**config.mk**
```make
export PLATFORM = asap7
export DESIGN_NAME = score_keeper
export DESIGN_NICKNAME = d
export VERILOG_FILES = /design/src/rtl/score_keeper.sv
export SDC_FILE = /design/constraint.sdc
export NUM_CORES = 1
export LEC_CHECK = 0
export ABC_AREA = 1
export BUFFER_PORTS_ARGS = -buffer_cell BUFx2_ASAP7_75t_R
export CAP_MARGIN = 25
export CORE_ASPECT_RATIO = 2
export CORE_UTILIZATION = 35
export CORNER = BC
export CTS_CLUSTER_DIAMETER = 50
export DETAILED_ROUTE_END_ITERATION = 6
export GPL_TIMING_DRIVEN = 0
export PLACE_DENSITY = 0.62
export SLEW_MARGIN = 0
export SYNTH_ARGS = -nofsm -noshare
export SYNTH_HDL_FRONTEND = slang
export SYNTH_SLANG_ARGS = --single-unit
export TNS_END_PERCENT = 10
```
**constraint.sdc**
```tcl
# times in ps, capacitances in fF
create_clock -name clk -period 237 [get_ports clk]
set_clock_uncertainty 15 [all_clocks]
set_input_delay 47.4 -clock clk [delete_from_list [all_inputs] [get_ports clk]]
set_output_delay 47.4 -clock clk [all_outputs]
set_load 5 [all_outputs]
```
**src/rtl/score_keeper.sv**
```systemverilog
// Pong score/rally sequencer: IDLE -> SERVE countdown -> PLAY -> OVER; all outputs registered, 1-cycle response.
// No backpressure (pulse inputs are consumed on the sampling edge). Optional winner blink under SCORE_BLINK_EN.
module score_keeper #(
  parameter int WIN_SCORE    = 9,
  parameter int PAUSE_FRAMES = 60
) (
  input  logic       clk,
  input  logic       reset,
  input  logic       frame_tick,
  input  logic       start,
  input  logic       point_left,
  input  logic       point_right,
  output logic [3:0] score_left,
  output logic [3:0] score_right,
  output logic       ball_run,
  output logic       serve_dir,
  output logic       game_over,
  output logic       winner,
  output logic       show_left,
  output logic       show_right
);

  localparam logic [1:0] S_IDLE  = 2'd0;
  localparam logic [1:0] S_SERVE = 2'd1;
  localparam logic [1:0] S_PLAY  = 2'd2;
  localparam logic [1:0] S_OVER  = 2'd3;

  localparam logic [3:0] WIN_Q      = 4'(WIN_SCORE);
  localparam logic [9:0] PAUSE_LAST = 10'(PAUSE_FRAMES - 1);

  logic [1:0] state_q, state_d;
  logic [9:0] cnt_q, cnt_d;
  logic [3:0] sl_q, sl_d, sr_q, sr_d;
  logic [3:0] sl_inc, sr_inc;
  logic       run_q, run_d;
  logic       dir_q, dir_d;
  logic       over_q, over_d;
  logic       win_q, win_d;

  assign sl_inc = sl_q + 4'd1;
  assign sr_inc = sr_q + 4'd1;

  always_comb begin
    state_d = state_q;
    cnt_d   = cnt_q;
    sl_d    = sl_q;
    sr_d    = sr_q;
    run_d   = run_q;
    dir_d   = dir_q;
    over_d  = over_q;
    win_d   = win_q;
    unique case (state_q)
      S_IDLE: begin
        if (start) begin
          state_d = S_SERVE;
          sl_d    = '0;
          sr_d    = '0;
          cnt_d   = '0;
          dir_d   = 1'b0;
        end
      end
      S_SERVE: begin
        if (frame_tick) begin
          if (cnt_q == PAUSE_LAST) begin
            state_d = S_PLAY;
            cnt_d   = '0;
            run_d   = 1'b1;
          end else begin
            cnt_d = cnt_q + 10'd1;
          end
        end
      end
      S_PLAY: begin
        // Simultaneous points are a glitch and both are dropped.
        if (point_left && !point_right) begin
          sl_d  = sl_inc;
          dir_d = 1'b1;
          run_d = 1'b0;
          if (sl_inc == WIN_Q) begin
            state_d = S_OVER;
            over_d  = 1'b1;
            win_d   = 1'b0;
          end else begin
            state_d = S_SERVE;
            cnt_d   = '0;
          end
        end else if (point_right && !point_left) begin
          sr_d  = sr_inc;
          dir_d = 1'b0;
          run_d = 1'b0;
          if (sr_inc == WIN_Q) begin
            state_d = S_OVER;
            over_d  = 1'b1;
            win_d   = 1'b1;
          end else begin
            state_d = S_SERVE;
            cnt_d   = '0;
          end
        end
      end
      default: begin
        if (start) begin
          state_d = S_SERVE;
          sl_d    = '0;
          sr_d    = '0;
          cnt_d   = '0;
          dir_d   = 1'b0;
          over_d  = 1'b0;
        end
      end
    endcase
  end

  always_ff @(posedge clk or posedge reset) begin
    if (reset) begin
      state_q <= S_IDLE;
      cnt_q   <= '0;
      sl_q    <= '0;
      sr_q    <= '0;
      run_q   <= 1'b0;
      dir_q   <= 1'b0;
      over_q  <= 1'b0;
      win_q   <= 1'b0;
    end else begin
      state_q <= state_d;
      cnt_q   <= cnt_d;
      sl_q    <= sl_d;
      sr_q    <= sr_d;
      run_q   <= run_d;
      dir_q   <= dir_d;
      over_q  <= over_d;
      win_q   <= win_d;
    end
  end

  assign score_left  = sl_q;
  assign score_right = sr_q;
  assign ball_run    = run_q;
  assign serve_dir   = dir_q;
  assign game_over   = over_q;
  assign winner      = win_q;

`ifdef SCORE_BLINK_EN
  logic [3:0] blink_q, blink_d;
  logic       shl_q, shl_d, shr_q, shr_d;

  // Blink counter only runs while staying in OVER; any other edge clears it.
  always_comb begin
    blink_d = '0;
    shl_d   = 1'b1;
    shr_d   = 1'b1;
    if (state_q == S_OVER && state_d == S_OVER) begin
      blink_d = blink_q;
      shl_d   = shl_q;
      shr_d   = shr_q;
      if (frame_tick) begin
        blink_d = blink_q + 4'd1;
        if (blink_q == 4'hF) begin
          if (win_q) shr_d = !shr_q;
          else       shl_d = !shl_q;
        end
      end
    end
  end

  always_ff @(posedge clk or posedge reset) begin
    if (reset) begin
      blink_q <= '0;
      shl_q   <= 1'b1;
      shr_q   <= 1'b1;
    end else begin
      blink_q <= blink_d;
      shl_q   <= shl_d;
      shr_q   <= shr_d;
    end
  end

  assign show_left  = shl_q;
  assign show_right = shr_q;
`else
  assign show_left  = 1'b1;
  assign show_right = 1'b1;
`endif

endmodule

```
==> results of run 1 <==
==> logic make-up (layout without fill, tap and decap cells) <==
group / count (synthesis) / in the layout
XOR/XNOR: 4 / 4
other: 1 / 26
AO/OA/AOI/OAI: 58 / 58
AND/OR/NAND/NOR: 64 / 64
flip-flops: 24 / 24
buffers and inverters: 37 / 57
==> layout by cell type, fill, tap and decap left out, types with 7 or more instances in the layout <==
| master | synthesis | layout |
|---|---|---|
| INVx1 | 29 | 29 |
| BUFx2 | 2 | 19 |
| TIEHIx1 | 1 | 26 |
| AND3x1 | 7 | 7 |
| NAND2x1 | 12 | 12 |
| NOR2x1 | 27 | 27 |
| OAI21x1 | 26 | 26 |
| OA21x2 | 8 | 8 |
| DFFASRHQNx1 | 24 | 24 |
| AOI21x1 | 9 | 9 |
| AO21x1 | 13 | 13 |
==> state kept, by name, summed over array words and instances, names as in the netlist <==
register and count:
cnt_q 10, score_left 4, score_right 4, state_q 2, ball_run 1, game_over 1, serve_dir 1, winner 1
==> per-layer routing <==
layer  vias to the layer above  track usage
M7                           -            0
M3                          39       0.1336
M6                           0            0
M2                         934      0.09731
M5                           0      0.02612
M4                          20     0.009870
M1                         665            -
==> worst reg2reg max path, stage delays in order (launching register included) <==
cell and delay [ps]:
DFFASRHQNx1 65, INVx3 20, NOR2x1 21, OR3x1 31, NAND2x2 16, BUFx6f 21
OAI21x1 12, OAI21x1 7
==> power by group <==
part | switching [W] | internal [W]
Sequential | 0.0000395 | 0.000152
Clock | 0.0000475 | 0.0000308
Combinational | 0.000258 | 0.000138
Total | 0.000345 | 0.000321
==> path summary, 6_finish.rpt <==
check,depth (start not counted),slack [ps],from,endpoint
min in group asynchronous,2,28,reset,score_right[2]$_DFFE_PP0P_
max in group asynchronous,2,154,reset,score_left[1]$_DFFE_PP0P_
min,4,18,frame_tick,cnt_q[0]$_DFFE_PP0P_
max,7,17,state_q[0]$_DFFE_PP0P_,state_q[1]$_DFFE_PP0P_
min reg2reg,1,24,game_over$_DFFE_PP0P_,game_over$_DFFE_PP0P_
max reg2reg,7,17,state_q[0]$_DFFE_PP0P_,state_q[1]$_DFFE_PP0P_
==> metrics by stage <==
stage | hold slack, ps | utilization | std cells | instance area, um^2
2_1_floorplan | 22.14 | - | 213 | 25.56
3_3_place_gp | 23.47 | 0.4328 | 316 | 29.31
3_5_place_dp | 24.12 | 0.4328 | 316 | 29.31
4_1_cts | 17.73 | 0.4373 | 319 | 29.61
5_1_grt | 18.32 | 0.4373 | 319 | 29.61
6_report | 18.19 | 0.4373 | 319 | 29.61
==> area by class of cell <==
cell class	count	share of cell area
timing repair buffer	17	0.04185
sequential	24	0.3072
inverter	33	0.05367
tap	86	0.08469
multi-input combinational	126	0.4490
clock buffer	3	0.01034
buffer	4	0.01477
tie	26	0.03840
==> metrics.md, run 1 <==
| Metric | Value |
|---|---|
| Mapped Cells | 188 |
| H-tree depth | 1 |
| Largest family of logic cells by synthesized area | simple AND/OR/NAND/NOR gates |
| Hold crit path type | primary input to flop |
| YS warnings | 1 |
| Crit end category | flop |
| Pleak | 14.00 nW |
| Cts bufs inserted | 3 |
| Commonest cells post-synth | 29 x INVx1, 27 x NOR2x1, 26 x OAI21x1, 24 x DFFASRHQNx1, 13 x AO21x1 |
| Placer Congestion | 0.4827 |
| Gates resized, CTS repair | 0 |
| Share of cells above drive strength 1 | 0.2232 |
| Top FF cell, synth | DFFASRHQNx1 |
| Flops & latches, synth | 24 |
| Crit-path leading delay family | simple AND/OR/NAND/NOR gates |
| Share of the yosys chip area belonging to registers | 0.3719 |
| WL/cell | 1.423 um |
| Clock latency on the worst-skew pair | 40 ps |
| Worst slew pin tran | 155.6 ps |
| DP HPWL | 360.3 um |
| CP Data Required Time | 251 ps |
| VDD IR-drop max | 12560 uV |
| Power, Total | 0.0006653 W |
| Worst endpoint data arrival time | 234 ps |
| # DRC | 0 |
| RSZ-0062 raised after global routing | false |
| Die W | 7.911 um |
| Cell variety after synth | 26 |
| Synthesized-area fraction occupied by adder cells | 0 |
| Filler instances | 390 |
| Min Tclk post-route | 219.9 ps |
| Clock Sinks | 24 |
| P&R area growth vs syn | 21.04% |
| Drt initial violations | 24 |
| Largest buffer count on any clock path | 2 |
| Clock transition at the registers of the reported paths | 19 ps |
| First-pass GRT wire length | 763 um |
| CP max-delay cell | DFFASRHQNx1 |
| Die Height | 13.82 um |
| CP peak stage delay | 65 ps |
| Max_slew headroom | 0.5139 |
| Max-Cap Viols | 0 |
| Largest net degree at the start of global routing | 25 |
| Avg Cell Area, Syn | 0.1301 um^2 |
| Outcome | complete, no violations |
| Final Routed Wirelength | 454 um |
| Top sig layer | M5 |
| Drt first pass iters | 3 |
| Area share of and/or/nand/nor cells after synthesis | 0.2592 |
| WP buf/inv | 2 |
| Overall routing resource usage | 0.05606 |
| Number of vias per cell | 5.197 |
| Hold_buf cts | 0 |
| Register area | 9.098 um^2 |
| Most frequent cell after synthesis | INVx1 |
| Fin Setup TNS | 0 ps |
| Post-route M2 wirelength | 138 um |
| Antenna Diode Count | 0 |
| Grt ovf | 0 |
| Crit Path Max Fanout | 10 |
| Multi-input gate area | 13.30 um^2 |
| CP Cell Sequence | INVx3 > NOR2x1 > OR3x1 > NAND2x2 > BUFx6f > OAI21x1 > OAI21x1 |
| Fin crit share | 0.9278 |
| Cell taking the most area after synthesis | DFFASRHQNx1 |
| CTS tree | built |
| Synth Cell Area | 24.47 um^2 |
| PortBufs | 17 |
| Final ANT Viol Nets | 0 |
| CP most frequent cell | OAI21x1 |
| Endpoints failing hold | 0 |
| Compound-Gate Fraction of Synth Area | 0.2580 |
| Slew Viols, Final | 0 |
| Post-synth top area share | 0.3719 |
| XOR/XNOR Fraction of Synth Area | 0.02622 |
| Routed wl M4 | 16 um |
| Die area | 109.3 um^2 |
| Number of global-route vias before repair | 1651 |
| PwrDens | 22470 mW/mm^2 |
| CP Class | flop to flop |
| Root buffer cell | BUFx4 |
| Setup Fix Bufs, Post-CTS | 0 |
| Worst slack, placed | 18.86 ps |
| PnR worst setup slack | 17.11 ps |
| NumNets Final | 241 |
| Setup Viol. Count Final | 0 |
| Num rows | 43 |
| I/O pin count | 20 |
| Initial Util | 0.3613 |
| Core area | 67.71 um^2 |
| Largest cells by area after synthesis | DFFASRHQNx1 37%, OAI21x1 12%, NOR2x1 9.7%, INVx1 5.2%, AO21x1 4.6% |
| WL M3 | 279 um |
| Via Count | 1658 |
| Max Fclk | 4548 MHz |
| Ys async rst share | 1.000 |
| Critical Path Start Type | flop |
(Power assumes the default switching activity.)
==> run 2: changes to the inputs <==
CTS_CLUSTER_SIZE = 28   (was unset)
PLACE_DENSITY = unset   (was 0.62)
PLACE_DENSITY_LB_ADDON = 0.08   (was unset)
==> run 2 against run 1 <==
Compared with the run above:
- sequential power about the same
- maximum frequency decreased by 1.4%
- clock power increased by 8.7%
- non-clock buffer count unchanged
- first-iteration DRC count decreased by 21%
- combinational power about the same
- die area unchanged
- hold slack got worse by 0.97 ps
- largest power group unchanged
- highest routed layer unchanged
==> metrics.md, run 2 (synthesis results as in run 1) <==
| Metric | Value |
|---|---|
| Filler instances | 411 (+5.4%) |
| VDD IR-drop max | 13480 uV (+7.3%) |
| NumNets Final | 241 (unchanged) |
| Slew Viols, Final | 0 (unchanged) |
| Overall routing resource usage | 0.05837 (+0.002309) |
| CP Data Required Time | 250 ps (about the same) |
| Antenna Diode Count | 0 (unchanged) |
| First-pass GRT wire length | 785 um (+2.9%) |
| Final ANT Viol Nets | 0 (unchanged) |
| Most frequent cells in the layout | 29 x INVx1, 27 x NOR2x1, 26 x OAI21x1, 26 x TIEHIx1, 24 x DFFASRHQNx1 |
| Num rows | 43 (unchanged) |
| Number of flip-flops in the largest register | 10 (unchanged) |
| Largest net degree at the start of global routing | 25 (unchanged) |
| Most common cell after layout, fill and taps aside | INVx1 |
| DP HPWL | 368.5 um (+2.3%) |
| Clock Sinks | 24 (unchanged) |
| Placed insts | 316 (unchanged) |
| CP Class | flop to flop |
| P&R area growth vs syn | 21.34% |
| Final Routed Wirelength | 462 um (+1.8%) |
| Max_slew headroom | 0.5091 (-0.004730) |
| Critical Path Start Type | flop |
| Drt first pass iters | 2 (-1) |
| Placer Congestion | 0.4779 (-0.99%) |
| Fin crit share | 0.9405 (+0.01271) |
| PwrDens | 22670 mW/mm^2 (+0.90%) |
| Crit Path Max Fanout | 10 (unchanged) |
| Largest Register | cnt_q |
| WL/cell | 1.444 um (+1.4%) |
| Die W | 7.911 um (unchanged) |
| Count of non-filler cells in the finished layout | 320 (+0.31%) |
| Largest buffer count on any clock path | 2 (unchanged) |
| Worst endpoint data arrival time | 236 ps (+2 ps) |
| Crit end category | flop |
| Register area | 9.098 um^2 (unchanged) |
| Share of cells above drive strength 1 | 0.2265 (+0.003320) |
| CTS tree | built |
| Hold crit path type | primary input to flop |
| Die area | 109.3 um^2 (unchanged) |
| Clock latency on the worst-skew pair | 41 ps (about the same) |
| Min Tclk post-route | 222.9 ps (+3.012 ps) |
| Setup Fix Bufs, Post-CTS | 0 (unchanged) |
| Max Fclk | 4486 MHz (-1.4%) |
| Die Height | 13.82 um (unchanged) |
| Fin Setup TNS | 0 ps (unchanged) |
| Number of vias per cell | 5.063 (-2.6%) |
| Worst slew pin tran | 157.1 ps (+1.513 ps) |
| Initial Util | 0.3613 (unchanged) |
| Core area | 67.71 um^2 (unchanged) |
| Root buffer cell | BUFx4 |
| Number of global-route vias before repair | 1628 (-1.4%) |
| Grt ovf | 0 (unchanged) |
| Drt initial violations | 19 (-21%) |
| PortBufs | 17 (unchanged) |
| Outcome | complete, no violations |
| Pleak | 14.05 nW (+0.35%) |
| # DRC | 0 (unchanged) |
| Setup Viol. Count Final | 0 (unchanged) |
| I/O pin count | 20 (unchanged) |
| Via Count | 1620 (-2.3%) |
| Max-Cap Viols | 0 (unchanged) |
| Multi-input gate area | 13.30 um^2 (unchanged) |
| RSZ-0062 raised after global routing | false |
| Clock transition at the registers of the reported paths | 21 ps (+2 ps) |
| Gates resized, CTS repair | 0 (unchanged) |
| Hold_buf cts | 0 (unchanged) |
| Cts bufs inserted | 3 (unchanged) |
| H-tree depth | 1 (unchanged) |
| Endpoints failing hold | 0 (unchanged) |
==> run 2: changes by cell type in the layout (fill, tap and decap cells not counted), sizes merged <==
cell  delta
INV      +1
==> run 2: final timing paths <==
kind / startpoint / endpoint / slack (ps) / depth (start not counted)
setup / recovery: state_q[0]$_DFFE_PP0P_ / state_q[1]$_DFFE_PP0P_ / 14 / 7
min in group asynchronous: reset / cnt_q[7]$_DFFE_PP0P_ / 28 / 2
hold / removal: frame_tick / cnt_q[0]$_DFFE_PP0P_ / 17 / 4
max in group asynchronous: reset / state_q[1]$_DFFE_PP0P_ / 155 / 2
setup reg to reg: state_q[0]$_DFFE_PP0P_ / state_q[1]$_DFFE_PP0P_ / 14 / 7
hold reg to reg: game_over$_DFFE_PP0P_ / game_over$_DFFE_PP0P_ / 24 / 1
==> run 2: stage by stage <==
stage	hold slack, ps	setup WS, ps	instance area [um^2]	power (W)	util
after floorplan	22.14	33.40	25.56	0.0005359	-
after global placement	24.33	17.03	29.31	0.0005958	0.4328
after detailed placement	24.00	16.92	29.31	0.0005957	0.4328
after CTS	17.97	13.92	29.68	0.0006802	0.4384
after global routing	17.34	8.071	29.68	0.0007029	0.4384
final	17.23	14.10	29.68	0.0006729	0.4384
==> run 2: final cells by class <==
cell class                 count  share of cell area
clock buffer                   3             0.01031
clock inverter                 1            0.002456
sequential                    24              0.3065
tie                           26             0.03831
multi-input combinational    126              0.4479
tap                           86             0.08448
inverter                      33             0.05354
buffer                         4             0.01473
timing repair buffer          17             0.04175
==> run 2: worst max-delay path, stage by stage (launching register included) <==
cell	delay, ps
DFFASRHQNx1	66
INVx3	20
NOR2x1	21
OR3x1	31
NAND2x2	16
BUFx6f	21
OAI21x1	10
OAI21x1	7
==> run 2: routing by layer <==
metal	up-vias	wire length (um)	track usage
M7	-	0	0
M6	0	0	0
M5	0	14	0.02313
M4	14	18	0.01066
M3	39	280	0.1399
M2	901	148	0.1038
M1	666	-	-
==> run 2: where the power goes <==
group          switching, W  internal (W)  leakage (nW)
Combinational      0.000259      0.000138          11.3
Clock             0.0000521     0.0000330         0.277
Sequential        0.0000393      0.000152          2.49
